## config.mk

```make
export PLATFORM = asap7
export DESIGN_NAME = mem_access_stage_flat
export DESIGN_NICKNAME = d
export VERILOG_FILES = /design/src/rtl/mem_access_stage_if.sv /design/src/rtl/mem_access_stage.sv /design/src/flat_wrapper.sv
export SDC_FILE = /design/constraint.sdc
export NUM_CORES = 1
export LEC_CHECK = 0
export BUFFER_PORTS_ARGS = -buffer_cell BUFx2_ASAP7_75t_R
export CAP_MARGIN = 20
export CORE_MARGIN = 3
export CORE_UTILIZATION = 40
export CORNER = TC
export DETAILED_ROUTE_END_ITERATION = 8
export PLACE_DENSITY = 0.66
export SYNTH_ARGS = -nofsm -noshare
export SYNTH_HDL_FRONTEND = slang
export SYNTH_SLANG_ARGS = --single-unit
```

## constraint.sdc

```tcl
# times in ps, capacitances in fF
create_clock -name clk -period 310 [get_ports clk]
set_clock_uncertainty 20 [all_clocks]
set_input_delay 62 -clock clk [delete_from_list [all_inputs] [get_ports clk]]
set_output_delay 62 -clock clk [all_outputs]
set_load 0.5 [all_outputs]
```

## src/rtl/mem_access_stage_if.sv

```systemverilog
// Bus bundle for mem_access_stage: EX request, data-memory port and
// write-back handshake. master = surrounding pipeline, slave = the stage.
interface mem_access_stage_if #(
    parameter int DATA_W = 8,
    parameter int ADDR_W = 8,
    parameter int REG_W  = 3
);
    logic              ex_valid;
    logic              ex_ready;
    logic              ex_is_load;
    logic              ex_is_store;
    logic [ADDR_W-1:0] ex_addr;
    logic [DATA_W-1:0] ex_wdata;
    logic [DATA_W-1:0] ex_result;
    logic [REG_W-1:0]  ex_rd;
    logic              ex_reg_write;

    logic [ADDR_W-1:0] dm_address;
    logic [DATA_W-1:0] dm_write_data;
    logic              dm_mem_read;
    logic              dm_mem_write;
    logic [DATA_W-1:0] dm_data_out;

    logic              wb_valid;
    logic              wb_ready;
    logic [DATA_W-1:0] wb_data;
    logic [REG_W-1:0]  wb_rd;
    logic              wb_reg_write;
    logic              mem_err;

    modport master (
        output ex_valid, ex_is_load, ex_is_store, ex_addr, ex_wdata,
        output ex_result, ex_rd, ex_reg_write,
        output dm_data_out, wb_ready,
        input  ex_ready, dm_address, dm_write_data, dm_mem_read,
        input  dm_mem_write, wb_valid, wb_data, wb_rd, wb_reg_write,
        input  mem_err
    );

    modport slave (
        input  ex_valid, ex_is_load, ex_is_store, ex_addr, ex_wdata,
        input  ex_result, ex_rd, ex_reg_write,
        input  dm_data_out, wb_ready,
        output ex_ready, dm_address, dm_write_data, dm_mem_read,
        output dm_mem_write, wb_valid, wb_data, wb_rd, wb_reg_write,
        output mem_err
    );
endinterface

```

## src/rtl/mem_access_stage.sv

```systemverilog
// Memory-access stage: one op in flight, registered memory port, wb handshake.
// Optional MEM_ADDR_CHECK_EN rejects the all-ones address and sets sticky mem_err.
module mem_access_stage #(
    parameter int DATA_W = 8,
    parameter int ADDR_W = 8,
    parameter int REG_W  = 3
) (
    input logic clk,
    input logic rst_n,
    mem_access_stage_if.slave bus
);
    localparam logic [1:0] IDLE     = 2'd0;
    localparam logic [1:0] RD_ISSUE = 2'd1;
    localparam logic [1:0] RD_WAIT  = 2'd2;
    localparam logic [1:0] WR_ISSUE = 2'd3;

    logic [1:0]       state;
    logic [REG_W-1:0] ld_rd;
    logic             ld_bad;
    logic             accept;
    logic             is_ld;
    logic             is_st;
    logic             addr_bad;

    assign bus.ex_ready = (state == IDLE) & (~bus.wb_valid | bus.wb_ready);
    assign accept       = bus.ex_valid & bus.ex_ready;
    // load+store together is treated as a plain ALU op
    assign is_ld        = bus.ex_is_load & ~bus.ex_is_store;
    assign is_st        = bus.ex_is_store & ~bus.ex_is_load;

`ifdef MEM_ADDR_CHECK_EN
    assign addr_bad = (bus.ex_addr == {ADDR_W{1'b1}});

    always_ff @(posedge clk or negedge rst_n) begin
        if (!rst_n)
            bus.mem_err <= 1'b0;
        else if (accept && (is_ld || is_st) && addr_bad)
            bus.mem_err <= 1'b1;
    end
`else
    assign addr_bad    = 1'b0;
    assign bus.mem_err = 1'b0;
`endif

    always_ff @(posedge clk or negedge rst_n) begin
        if (!rst_n) begin
            state             <= IDLE;
            ld_rd             <= '0;
            ld_bad            <= 1'b0;
            bus.dm_address    <= '0;
            bus.dm_write_data <= '0;
            bus.dm_mem_read   <= 1'b0;
            bus.dm_mem_write  <= 1'b0;
            bus.wb_valid      <= 1'b0;
            bus.wb_data       <= '0;
            bus.wb_rd         <= '0;
            bus.wb_reg_write  <= 1'b0;
        end else begin
            if (bus.wb_valid && bus.wb_ready)
                bus.wb_valid <= 1'b0;
            unique case (state)
                IDLE: begin
                    if (accept) begin
                        unique case (1'b1)
                            is_ld: begin
                                bus.dm_address  <= bus.ex_addr;
                                bus.dm_mem_read <= ~addr_bad;
                                ld_rd           <= bus.ex_rd;
                                ld_bad          <= addr_bad;
                                state           <= RD_ISSUE;
                            end
                            is_st: begin
                                bus.dm_address    <= bus.ex_addr;
                                bus.dm_write_data <= bus.ex_wdata;
                                bus.dm_mem_write  <= ~addr_bad;
                                state             <= WR_ISSUE;
                            end
                            default: begin
                                bus.wb_data      <= bus.ex_result;
                                bus.wb_rd        <= bus.ex_rd;
                                bus.wb_reg_write <= bus.ex_reg_write;
                                bus.wb_valid     <= 1'b1;
                            end
                        endcase
                    end
                end
                RD_ISSUE: begin
                    bus.dm_mem_read <= 1'b0;
                    state           <= RD_WAIT;
                end
                RD_WAIT: begin
                    // wb register is free here: ex_ready gated the accept
                    bus.wb_data      <= ld_bad ? {DATA_W{1'b0}}
                                               : bus.dm_data_out;
                    bus.wb_rd        <= ld_rd;
                    bus.wb_reg_write <= 1'b1;
                    bus.wb_valid     <= 1'b1;
                    state            <= IDLE;
                end
                WR_ISSUE: begin
                    bus.dm_mem_write <= 1'b0;
                    state            <= IDLE;
                end
            endcase
        end
    end
endmodule
```

## src/flat_wrapper.sv

```systemverilog
// flat-port wrapper written by rule: the top's interface ports become plain ports
module mem_access_stage_flat 
#(
    parameter int DATA_W = 8,
    parameter int ADDR_W = 8,
    parameter int REG_W  = 3
)
  (clk, rst_n, bus_ex_valid, bus_ex_is_load, bus_ex_is_store, bus_ex_addr, bus_ex_wdata, bus_ex_result, bus_ex_rd, bus_ex_reg_write, bus_dm_data_out, bus_wb_ready, bus_ex_ready, bus_dm_address, bus_dm_write_data, bus_dm_mem_read, bus_dm_mem_write, bus_wb_valid, bus_wb_data, bus_wb_rd, bus_wb_reg_write, bus_mem_err);
  mem_access_stage_if #(.DATA_W(DATA_W), .ADDR_W(ADDR_W), .REG_W(REG_W)) bus_i ();
  input logic clk;
  input logic rst_n;
  input wire logic [$bits(bus_i.ex_valid)-1:0] bus_ex_valid;
  input wire logic [$bits(bus_i.ex_is_load)-1:0] bus_ex_is_load;
  input wire logic [$bits(bus_i.ex_is_store)-1:0] bus_ex_is_store;
  input wire logic [$bits(bus_i.ex_addr)-1:0] bus_ex_addr;
  input wire logic [$bits(bus_i.ex_wdata)-1:0] bus_ex_wdata;
  input wire logic [$bits(bus_i.ex_result)-1:0] bus_ex_result;
  input wire logic [$bits(bus_i.ex_rd)-1:0] bus_ex_rd;
  input wire logic [$bits(bus_i.ex_reg_write)-1:0] bus_ex_reg_write;
  input wire logic [$bits(bus_i.dm_data_out)-1:0] bus_dm_data_out;
  input wire logic [$bits(bus_i.wb_ready)-1:0] bus_wb_ready;
  output wire logic [$bits(bus_i.ex_ready)-1:0] bus_ex_ready;
  output wire logic [$bits(bus_i.dm_address)-1:0] bus_dm_address;
  output wire logic [$bits(bus_i.dm_write_data)-1:0] bus_dm_write_data;
  output wire logic [$bits(bus_i.dm_mem_read)-1:0] bus_dm_mem_read;
  output wire logic [$bits(bus_i.dm_mem_write)-1:0] bus_dm_mem_write;
  output wire logic [$bits(bus_i.wb_valid)-1:0] bus_wb_valid;
  output wire logic [$bits(bus_i.wb_data)-1:0] bus_wb_data;
  output wire logic [$bits(bus_i.wb_rd)-1:0] bus_wb_rd;
  output wire logic [$bits(bus_i.wb_reg_write)-1:0] bus_wb_reg_write;
  output wire logic [$bits(bus_i.mem_err)-1:0] bus_mem_err;
  assign bus_i.ex_valid = bus_ex_valid;
  assign bus_i.ex_is_load = bus_ex_is_load;
  assign bus_i.ex_is_store = bus_ex_is_store;
  assign bus_i.ex_addr = bus_ex_addr;
  assign bus_i.ex_wdata = bus_ex_wdata;
  assign bus_i.ex_result = bus_ex_result;
  assign bus_i.ex_rd = bus_ex_rd;
  assign bus_i.ex_reg_write = bus_ex_reg_write;
  assign bus_i.dm_data_out = bus_dm_data_out;
  assign bus_i.wb_ready = bus_wb_ready;
  assign bus_ex_ready = bus_i.ex_ready;
  assign bus_dm_address = bus_i.dm_address;
  assign bus_dm_write_data = bus_i.dm_write_data;
  assign bus_dm_mem_read = bus_i.dm_mem_read;
  assign bus_dm_mem_write = bus_i.dm_mem_write;
  assign bus_wb_valid = bus_i.wb_valid;
  assign bus_wb_data = bus_i.wb_data;
  assign bus_wb_rd = bus_i.wb_rd;
  assign bus_wb_reg_write = bus_i.wb_reg_write;
  assign bus_mem_err = bus_i.mem_err;
  mem_access_stage #(.DATA_W(DATA_W), .ADDR_W(ADDR_W), .REG_W(REG_W)) u_core (.clk(clk), .rst_n(rst_n), .bus(bus_i));
endmodule
```

* Yosys cells after proc, flatten, opt, wreduce, memory -nomap -nowiden
Index checks and enable logic that the tools add are counted.
** Word-level totals
- Register bits after elaboration :: 36
- Bits of input ports :: 42
- Output and inout bits :: 33
- Logic and storage cells :: 62
** Operators by class
- Equality and inequality tests :: 8
- Multiplexer cells :: 22
- Bitwise logic cells :: 8
- Reductions and logical operators :: 14
** Operators with widths (count)
- AND reduction 3 bit :: 6
- two-way mux 8 bit :: 2
- case mux 8 bit (2 select lines) :: 1
- two-way mux 1 bit :: 9
- case mux 1 bit (2 select lines) :: 4
- two-way mux 3 bit :: 2
- != test 2 x 1 -> 1 bit (second input constant) :: 3
- case mux 2 bit (3 select lines) :: 1
- case mux 3 bit (2 select lines) :: 1
- nonzero test 2 bit :: 3
- bitwise AND 1 bit :: 4
- equality test 2 bit (second input constant) :: 2
- case mux 2 bit (2 select lines) :: 1
- OR reduction 2 bit :: 2
- != test 3 x 1 -> 1 bit (second input constant) :: 1
- inverter 1 bit :: 3
- equality test 2 x 1 -> 1 bit (second input constant) :: 1
- zero test 2 bit :: 1
- two-way mux 2 bit :: 1
- != test 2 bit (second input constant) :: 1
- AND reduction 2 bit :: 1
- logical AND 1 bit :: 1
- OR 1 bit :: 1

* Logic depth before layout (Yosys ltp)
Gate-level depths: netlist of the first run.
- Word-level depth :: 6
- Mapped depth :: 8
- Mapped depth without buffers :: 4

* Least setup slack after synthesis of the first run
OpenSTA, ideal clock, no wires.
- Path kind :: reg-to-reg
- Start :: register u_core.state[1]
- End :: register, netlist name u_core.bus.wb_rd[0]
- Arrival time :: 227.2 ps
- Required time :: 261.7 ps
- Setup slack :: 34.5 ps
- Stages on the path, launching flop included :: 7
- Path buffers :: 2
- Clock period less this slack :: 275.5 ps
- Path through :: DFFASRHQNx1 -> OA211x2 -> BUFx6f -> AND4x2 -> BUFx4f -> AOI21x1 -> AOI22x1
** Between the ends
- Longest elaborated chain between the ends :: 5
** RTL lines
- start, declared :: RTL line mem_access_stage.sv:17 : logic [1:0] state;
- start signal, assigned :: RTL line mem_access_stage.sv:47 : state <= IDLE;
- start signal, assigned :: RTL line mem_access_stage.sv:70 : state <= RD_ISSUE;
- start signal, assigned :: RTL line mem_access_stage.sv:76 : state <= WR_ISSUE;
- zero test 2 bit :: RTL line mem_access_stage.sv:25 : assign bus.ex_ready = (state == IDLE) & (~bus.wb_valid | bus.wb_ready);
- bitwise AND 1 bit :: RTL line mem_access_stage.sv:25
- named net bus_ex_ready :: RTL line flat_wrapper.sv:22 : output wire logic [$bits(bus_i.ex_ready)-1:0] bus_ex_ready;
- bitwise AND 1 bit :: RTL line mem_access_stage.sv:26 : assign accept = bus.ex_valid & bus.ex_ready;
- != test 2 x 1 -> 1 bit (no line)
- AND reduction 3 bit (no line)
The timed path passes the listed nets, and every way through them passes these cells.
A chain may end at the register's enable or synchronous reset.

* Worst setup path in the final report of the first run
- Start :: register, netlist name u_core.bus.wb_valid
- End :: register, netlist name u_core.bus.wb_data[1]
** Between the ends
- Longest elaborated chain between the ends :: 6
** RTL lines (RTL line)
- inverter 1 bit :: mem_access_stage.sv:25
- OR 1 bit :: mem_access_stage.sv:25
- bitwise AND 1 bit :: mem_access_stage.sv:25
- bitwise AND 1 bit :: mem_access_stage.sv:26
- != test 2 x 1 -> 1 bit (no line)
- AND reduction 3 bit (no line)
No other way between the ends.

==> impl_metrics.env, run 1 <==
export IMPL_wl_per_cell_um=1.85
export IMPL_post_cts_resized=0
export IMPL_p_total_w=0.000616
export IMPL_p_sw_share_pct=30.4
export IMPL_insertedDiodeCount=0
export IMPL_wl_m4_um=101
export IMPL_fin_crit_ps=278
export IMPL_seqPwrFrac_pct=43.1
export IMPL_dieHeight_um=14.0
export IMPL_grt_pass1_vias=1744
export IMPL_initial_utilization_pct=42.6
export IMPL_avgSynthCellArea_sq_um=0.148
export IMPL_final_area_sq_um=34.8
export IMPL_via_per_inst=5.34
export IMPL_grt_total_usage_pct=3.96
export IMPL_yosysUniqueCellTypes=25
export IMPL_crit_type="reg2reg"
export IMPL_mostFrequentLayoutCells="BUFx2 (85), INVx1 (36), DFFASRHQNx1 (36), TIEHIx1 (36), NOR2x1 (25)"
export IMPL_hold_path_class="in2reg"
export IMPL_cts_tree="done"
export IMPL_ant_nets=0
export IMPL_dieWidth_um=14.0
export IMPL_grt_setup_unrepaired="false"
export IMPL_timing_hold_ws_ps=4.04
export IMPL_dieArea_sq_um=196
export IMPL_place_congestion=0.526
export IMPL_post_cts_repair_setup_buffers=0
export IMPL_clockPowerShare_pct=16.1
export IMPL_coreArea_sq_um=60.0
export IMPL_vias=1848
export IMPL_cp_start_kind="flop"
export IMPL_p_switching_w=0.000188
export IMPL_dp_hpwl_um=522
export IMPL_wl_m3_um=263
export IMPL_grt_max_degree=37
export IMPL_intPower_w=0.000429
export IMPL_ys_async_sr_fraction_pct=100
export IMPL_synthCells=173
export IMPL_worst_pin_slew_ps=161
export IMPL_postCtsHoldBufs=0
export IMPL_clock_root_buffer="BUFx2"
export IMPL_dr_pass1_iters=4
export IMPL_ios=75
export IMPL_crit_fanout=12
export IMPL_globalRoute_totalOverflow=0
export IMPL_critPathLaunch="u_core.bus.wb_valid$_DFF_PN0_"
export IMPL_clock_fmax_ghz=3.60
export IMPL_synth_seq_cells=36
export IMPL_cp_arrival_ps=293
export IMPL_synth_ff_type="DFFASRHQNx1"
export IMPL_setup_tns_ps=0
export IMPL_hold_depth=2
export IMPL_fin_crit_sh_pct=89.7
export IMPL_outcome="finished clean"
export IMPL_min_from="bus_ex_addr[1]"
export IMPL_seq_area_frac_synth_pct=53.4
export IMPL_power_density_nw_per_um2=17700
export IMPL_r2r_cells=5
export IMPL_cts_buffers=5
export IMPL_io_buffers=73
export IMPL_ys_warn_count=1
export IMPL_clkSinkCount=36
export IMPL_slew_headroom_pct=49.8
export IMPL_cts_buffer_depth=2
export IMPL_postPlaceCellArea_sq_um=33.3
export IMPL_end_kind="flop"
export IMPL_area_growth_pct=36.0
export IMPL_cp_required_ps=325
export IMPL_dr_first_iter_drc_count=32
export IMPL_wl_m2_um=185
export IMPL_ir_drop_uv=3310
export IMPL_maxCapViolations=0
export IMPL_grt_pass1_wl_um=956
export IMPL_slew_viol_final=0
export IMPL_regToRegStartpoint="u_core.bus.wb_valid$_DFF_PN0_"
export IMPL_row_count=28
export IMPL_power_frac_comb_pct=40.8
export IMPL_total_leakage_power_nw=22.0
export IMPL_synth_area_sq_um=25.6
export IMPL_final_common_cell="BUFx2"
export IMPL_final_util_pct=57.9
export IMPL_nNetsFinal=331
export IMPL_clk_latency_ps=52
export IMPL_drive_gt1_share_pct=40.0
export IMPL_cts_reportedPaths_clkPinSlew_ps=34
export IMPL_finalWirelength_um=641
export IMPL_drc=0
export IMPL_h_tree_depth=2
export IMPL_setup_viol=0
export IMPL_hold_violations=0
-- area by class of cell --
type                    instances  area [sq um]
fillers                       358          25.2
tie cells                      37          1.62
multi-input cells              88          9.03
inverters                      36          1.57
flip-flops and latches         36          13.6
repair buffers                 85          6.33
well taps                      56          1.63
clock buffers                   8         0.948
-- logic make-up after synthesis --
logic type	synth area share, %
other	0.342
XOR/XNOR	1.25
flip-flops	53.4
AND/OR/NAND/NOR	14.4
AO/OA/AOI/OAI	19.7
buffers and inverters	11.0
-- worst paths after layout --
| check | to | slack (ps) |
|---|---|---|
| min in group asynchronous | u_core.ld_rd[0]$_DFFE_PN0P_ | 11 |
| worst min-delay path | u_core.bus.dm_address[1]$_DFFE_PN0P_ | 4 |
| max in group asynchronous | u_core.bus.wb_data[0]$_DFFE_PN0P_ | 221 |
| worst min register to register | u_core.bus.wb_rd[2]$_DFFE_PN0P_ | 38 |
| worst max register to register | u_core.bus.wb_data[1]$_DFFE_PN0P_ | 32 |
| worst max-delay path | u_core.bus.wb_data[1]$_DFFE_PN0P_ | 32 |
-- registers in the layout (all words and copies together) (netlist names) --
register                  count
u_core.state                  2
u_core.bus.wb_data            8
u_core.ld_rd                  3
u_core.bus.dm_mem_write       1
u_core.bus.wb_rd              3
u_core.bus.wb_valid           1
u_core.bus.dm_mem_read        1
u_core.bus.wb_reg_write       1
u_core.bus.dm_write_data      8
u_core.bus.dm_address         8
-- cells in the mapped netlist, types with 2 or more instances --
library cell | instances | area share (%)
AND4x2 | 2 | 0.91
OA21x2 | 4 | 1.6
OR2x4 | 3 | 1.4
AO21x1 | 24 | 8.2
OA22x2 | 9 | 5.1
NOR2x1 | 25 | 8.6
NAND2x1 | 6 | 2.1
AOI22x1 | 4 | 2.3
BUFx6f | 5 | 2.9
AOI21x1 | 3 | 1.4
BUFx2 | 3 | 0.86
BUFx3 | 2 | 0.68
INVx1 | 36 | 6.2
DFFASRHQNx1 | 36 | 53
-- metal layers --
metal	GRT usage, %	share of wire [%]
M7	0	0
M6	0	0
M5	3.48	14
M4	2.98	16
M3	6.72	41
M2	6.69	29
-- power groups by stage --
stage | Clock [W] | Sequential, W | Combinational [W]
2_1_floorplan | 0 | 0.000267 | 0.000167
3_3_place_gp | 0 | 0.000270 | 0.000254
3_5_place_dp | 0 | 0.000271 | 0.000256
4_1_cts | 0.000101 | 0.000266 | 0.000257
5_1_grt | 0.000105 | 0.000270 | 0.000271
6_report | 0.0000991 | 0.000266 | 0.000252
-- metrics by stage --
step	worst slack, ps	std cells
after global placement	31.9	331
after detailed placement	30.0	331
after CTS	34.4	339
final	32.1	346
after floorplan	34.5	208
after global routing	23.5	346
-- critical path: stages (launching register included) --
cell and delay [ps]:
DFFASRHQNx1 71, OA211x2 38, AND4x2 54, BUFx6f 31
AO21x1 22, OA22x2 22
No activity file was read; power rests on OpenSTA's default activity.
==> run 2: changes to the inputs <==
--- a/config.mk
+++ b/config.mk
@@ -7,11 +7,11 @@
 export LEC_CHECK = 0
 export BUFFER_PORTS_ARGS = -buffer_cell BUFx2_ASAP7_75t_R
 export CAP_MARGIN = 20
-export CORE_MARGIN = 3
-export CORE_UTILIZATION = 40
+export CORE_MARGIN = 1.2
+export CORE_UTILIZATION = 32
 export CORNER = TC
 export DETAILED_ROUTE_END_ITERATION = 8
-export PLACE_DENSITY = 0.66
+export PLACE_DENSITY = 0.56
 export SYNTH_ARGS = -nofsm -noshare
 export SYNTH_HDL_FRONTEND = slang
 export SYNTH_SLANG_ARGS = --single-unit
==> impl_metrics.env, run 2 (synthesis gave the netlist of run 1 again) <==
export IMPL_mostFrequentLayoutCells="BUFx2 (85), INVx1 (36), DFFASRHQNx1 (36), TIEHIx1 (36), NOR2x1 (25)"
export IMPL_cts_buffer_depth=2
export IMPL_r2r_cells=5
export IMPL_clock_root_buffer="BUFx2"
export IMPL_final_area_sq_um=34.8
export IMPL_row_count=32
export IMPL_coreArea_sq_um=76.5
export IMPL_ant_nets=0
export IMPL_cts_buffers=5
export IMPL_min_from="bus_ex_wdata[1]"
export IMPL_final_common_cell="BUFx2"
export IMPL_dieWidth_um=11.3
export IMPL_cts_tree="done"
export IMPL_via_per_inst=5.33
export IMPL_placed_cells=339
export IMPL_slew_headroom_pct=50.4
export IMPL_globalRoute_totalOverflow=0
export IMPL_worst_pin_slew_ps=159
export IMPL_clock_fmax_ghz=3.62
export IMPL_critPathLaunch="u_core.bus.wb_valid$_DFF_PN0_"
export IMPL_cp_start_kind="flop"
export IMPL_grt_pass1_vias=1890
export IMPL_crit_type="reg2reg"
export IMPL_drive_gt1_share_pct=40.0
export IMPL_ios=75
export IMPL_slew_viol_final=0
export IMPL_initial_utilization_pct=33.4
export IMPL_h_tree_depth=2
export IMPL_dp_hpwl_um=409
export IMPL_ir_drop_uv=2660
export IMPL_insertedDiodeCount=0
export IMPL_nNetsFinal=331
export IMPL_wl_per_cell_um=1.54
export IMPL_multi_input_area_sq_um=9.03
export IMPL_drc=0
export IMPL_setup_slack_ps=33.6
export IMPL_power_density_nw_per_um2=17200
export IMPL_nFillCells=444
export IMPL_end_kind="flop"
export IMPL_clk_latency_ps=53
export IMPL_reg_largest_list="u_core.bus.dm_address (8), u_core.bus.dm_write_data (8), u_core.bus.wb_data (8)"
export IMPL_place_congestion=0.536
export IMPL_total_leakage_power_nw=21.7
export IMPL_area_growth_pct=36.3
export IMPL_regToRegStartpoint="u_core.bus.wb_valid$_DFF_PN0_"
export IMPL_post_cts_repair_setup_buffers=0
export IMPL_finalWirelength_um=545
export IMPL_vias=1888
export IMPL_grt_setup_unrepaired="false"
export IMPL_grt_max_degree=37
export IMPL_clkSinkCount=36
export IMPL_dieHeight_um=11.3
export IMPL_register_area_sq_um=13.6
export IMPL_io_buffers=73
export IMPL_fin_crit_ps=276
export IMPL_hold_path_class="in2reg"
export IMPL_hold_violations=0
export IMPL_grt_pass1_wl_um=848
export IMPL_crit_fanout=14
export IMPL_fin_crit_sh_pct=89.2
export IMPL_cp_arrival_ps=294
export IMPL_grt_total_usage_pct=5.26
export IMPL_cp_required_ps=328
export IMPL_postPlaceCellArea_sq_um=33.5
export IMPL_dr_pass1_iters=3
export IMPL_dr_first_iter_drc_count=57
export IMPL_hold_depth=2
export IMPL_dieArea_sq_um=129
export IMPL_setup_viol=0
export IMPL_maxCapViolations=0
export IMPL_dp_slack_ps=32.7
export IMPL_outcome="finished clean"
export IMPL_setup_tns_ps=0
export IMPL_fin_cells=354
export IMPL_cts_reportedPaths_clkPinSlew_ps=36
-- run 2: path summary, 6_finish.rpt --
kind                                                      endpoint  slack, ps
setup reg to reg                 u_core.bus.wb_data[1]$_DFFE_PN0P_         34
max in group asynchronous     u_core.bus.dm_address[0]$_DFFE_PN0P_        223
min in group asynchronous              u_core.ld_rd[2]$_DFFE_PN0P_         11
hold reg to reg                    u_core.bus.wb_rd[1]$_DFFE_PN0P_         37
setup / recovery                 u_core.bus.wb_data[1]$_DFFE_PN0P_         34
hold / removal             u_core.bus.dm_write_data[1]$_DFFE_PN0P_          4
-- run 2: stage by stage --
stage | hold WS [ps] | total power (W) | utilization [%]
finish | 3.54 | 0.000599 | 45.5
global route | 0.0675 | 0.000627 | 45.5
CTS | 1.57 | 0.000605 | 44.9
detailed placement | 38.6 | 0.000521 | 43.8
global placement | 38.7 | 0.000520 | 43.8
floorplan | 20.8 | 0.000434 | -
-- run 2: timing repair --
item                      CTS  global route
hold buffers                0             7
resized for setup           0             0
hold endpoints to repair    0             7
-- run 2: critical path, cell delays in order, from the launching register on --
cell	delay [ps]
DFFASRHQNx1	72
OA211x2	39
AND4x2	51
BUFx6f	31
AO21x1	23
OA22x2	22
-- run 2: layer usage --
metal | global-route usage [%] | up-vias | wire, um
M7 | 0 | - | 0
M4 | 2.75 | 51 | 48
M2 | 9.94 | 994 | 192
M3 | 10.1 | 108 | 247
M6 | 0 | 0 | 0
M1 | - | 735 | -
M5 | 3.17 | 0 | 57
-- run 2: final cells by class --
cell class / count / share of cell area, %
clock buffers: 7 / 2.05
repair buffers: 85 / 18.2
clock inverters: 1 / 0.209
well taps: 64 / 5.36
inverters: 36 / 4.52
multi-input cells: 88 / 25.9
flip-flops and latches: 36 / 39.2
tie cells: 37 / 4.64
-- run 2: power by group --
group          switching [W]  leakage (nW)   total, W  internal (W)
registers          0.0000433          6.40   0.000266      0.000223
clock network      0.0000463         0.895  0.0000856     0.0000393
logic              0.0000956          14.4   0.000247      0.000152
total               0.000185          21.7   0.000599      0.000414
==> run 3: changes to the inputs <==
--- a/config.mk
+++ b/config.mk
@@ -12,6 +12,7 @@
 export CORNER = TC
 export DETAILED_ROUTE_END_ITERATION = 8
 export PLACE_DENSITY = 0.56
+export REMOVE_ABC_BUFFERS = 1
 export SYNTH_ARGS = -nofsm -noshare
 export SYNTH_HDL_FRONTEND = slang
 export SYNTH_SLANG_ARGS = --single-unit
==> impl_metrics.env, run 3 (synthesis gave the netlist of run 1 again) <==
export IMPL_outcome="finished clean"
export IMPL_p_total_w=0.000595
export IMPL_wl_per_cell_um=1.46
export IMPL_wl_m3_um=222
export IMPL_hold_path_class="in2reg"
export IMPL_nNetsFinal=338
export IMPL_dp_hpwl_um=395
export IMPL_via_per_inst=5.23
export IMPL_place_congestion=0.506
export IMPL_cts_tree="done"
export IMPL_initial_utilization_pct=33.4
export IMPL_hold_violations=0
export IMPL_mostFrequentLayoutCells="BUFx2 (93), INVx1 (36), DFFASRHQNx1 (36), TIEHIx1 (36), NOR2x1 (25)"
export IMPL_area_growth_pct=38.0
export IMPL_finalWirelength_um=526
export IMPL_fin_crit_sh_pct=92.5
export IMPL_ios=75
export IMPL_cts_reportedPaths_clkPinSlew_ps=37
export IMPL_final_common_cell="BUFx2"
export IMPL_path_cells="OA211x2, BUFx2"
export IMPL_cp_start_kind="flop"
export IMPL_ant_nets=0
export IMPL_insertedDiodeCount=0
export IMPL_grt_total_usage_pct=5.10
export IMPL_dr_first_iter_drc_count=39
export IMPL_coreArea_sq_um=76.5
export IMPL_critical_path_max_stage_delay_ps=78
export IMPL_setup_viol=0
export IMPL_slew_viol_final=0
export IMPL_globalRoute_totalOverflow=0
export IMPL_dieHeight_um=11.3
export IMPL_hold_end="u_core.bus.wb_data[5]$_DFFE_PN0P_"
export IMPL_maxCapViolations=0
export IMPL_drive_gt1_share_pct=41.4
export IMPL_cp_arrival_ps=205
export IMPL_grt_max_degree=37
export IMPL_post_cts_resized=0
export IMPL_vias=1887
export IMPL_path_buf_inv=1
export IMPL_wl_m2_um=206
export IMPL_fin_cells=361
export IMPL_clock_fmax_ghz=3.49
export IMPL_clock_root_buffer="BUFx2"
export IMPL_grt_pass1_wl_um=832
export IMPL_path_depth=2
export IMPL_hold_depth=2
export IMPL_placed_cells=338
export IMPL_total_leakage_power_nw=22.0
export IMPL_fin_crit_ps=287
export IMPL_timing_hold_ws_ps=5.58
export IMPL_wl_m4_um=68
export IMPL_clkSinkCount=36
export IMPL_r2r_slack_ps=34
export IMPL_end_kind="output port"
export IMPL_clk_latency_ps=53
export IMPL_path_delay_family="flip-flops"
export IMPL_min_from="bus_dm_data_out[5]"
export IMPL_reg_largest_list="u_core.bus.dm_address (8), u_core.bus.dm_write_data (8), u_core.bus.wb_data (8)"
export IMPL_ir_drop_uv=3660
export IMPL_worst_pin_slew_ps=161
export IMPL_io_buffers=73
export IMPL_cp_required_ps=228
export IMPL_drc=0
export IMPL_dieWidth_um=11.3
export IMPL_dr_pass1_iters=4
export IMPL_crit_type="reg2out"
export IMPL_dieArea_sq_um=129
export IMPL_cts_buffer_depth=2
export IMPL_row_count=32
export IMPL_setup_tns_ps=0
export IMPL_r2r_cells=5
export IMPL_nFillCells=460
export IMPL_power_density_nw_per_um2=16900
export IMPL_regToRegStartpoint="u_core.state[0]$_DFFE_PN0P_"
export IMPL_grt_setup_unrepaired="false"
export IMPL_slew_headroom_pct=49.7
export IMPL_cts_buffers=5
export IMPL_crit_fanout=5
export IMPL_h_tree_depth=2
export IMPL_crit_slowest_cell="DFFASRHQNx1"
export IMPL_r2r_end="u_core.bus.wb_rd[1]$_DFFE_PN0P_"
export IMPL_grt_pass1_vias=1844
==> run 3: cell count changes in the layout (fill, tap and decap cells not counted) <==
cell / previous run / this run
BUFx2: 85 / 93
BUFx10: 0 / 1
BUFx3: 4 / 3
INVx4: 0 / 1
BUFx8: 2 / 0
==> run 3: timing repair <==
| item | 4_1_cts | 5_1_grt |
|---|---|---|
| hold buffers | 10 | 5 |
| setup buffers | 0 | 0 |
| endpoints found under the hold margin | 10 | 5 |
==> run 3: power by group <==
part           internal (W)  switching [W]   total, W
Clock             0.0000328      0.0000482  0.0000811
Combinational      0.000153      0.0000940   0.000247
Sequential         0.000223      0.0000446   0.000267
Total              0.000408       0.000187   0.000595
==> run 3: worst max-delay path by stage <==
stage                                     start                              end
floorplan           u_core.state[0]$_DFFE_PN0P_  u_core.bus.wb_rd[0]$_DFFE_PN0P_
global placement    u_core.state[0]$_DFFE_PN0P_  u_core.bus.wb_rd[1]$_DFFE_PN0P_
detailed placement  u_core.state[0]$_DFFE_PN0P_  u_core.bus.wb_rd[1]$_DFFE_PN0P_
CTS                 u_core.state[0]$_DFFE_PN0P_                     bus_ex_ready
global route        u_core.state[0]$_DFFE_PN0P_                     bus_ex_ready
finish              u_core.state[0]$_DFFE_PN0P_                     bus_ex_ready
==> run 3: metal layers <==
layer / up-vias / share of wire, % / GRT usage (%)
M7: - / 0 / 0
M6: 0 / 0 / 0
M5: 0 / 5.3 / 1.88
M4: 30 / 13 / 3.51
M3: 108 / 42 / 9.13
M2: 1000 / 39 / 10.7
M1: 749 / - / -
==> run 3: final cells by class <==
| type | count | area (sq um) | share of cell area (%) |
|---|---|---|---|
| Tap cell | 64 | 1.87 | 5.29 |
| Clock buffer | 6 | 0.569 | 1.61 |
| Inverter | 36 | 1.57 | 4.46 |
| Sequential cell | 36 | 13.6 | 38.7 |
| Timing Repair Buffer | 92 | 6.82 | 19.3 |
| Tie cell | 37 | 1.62 | 4.59 |
| Multi-Input combinational cell | 88 | 9.03 | 25.6 |
| Clock inverter | 2 | 0.160 | 0.455 |
==> run 3: metrics by stage <==
step,setup slack (ps),instance area [sq um],utilization [%]
after floorplan,17.7,25.9,-
after global placement,40.2,33.5,43.7
after detailed placement,38.7,33.5,43.7
after CTS,19.6,34.9,45.6
after global routing,14.1,35.3,46.1
final,23.1,35.3,46.1
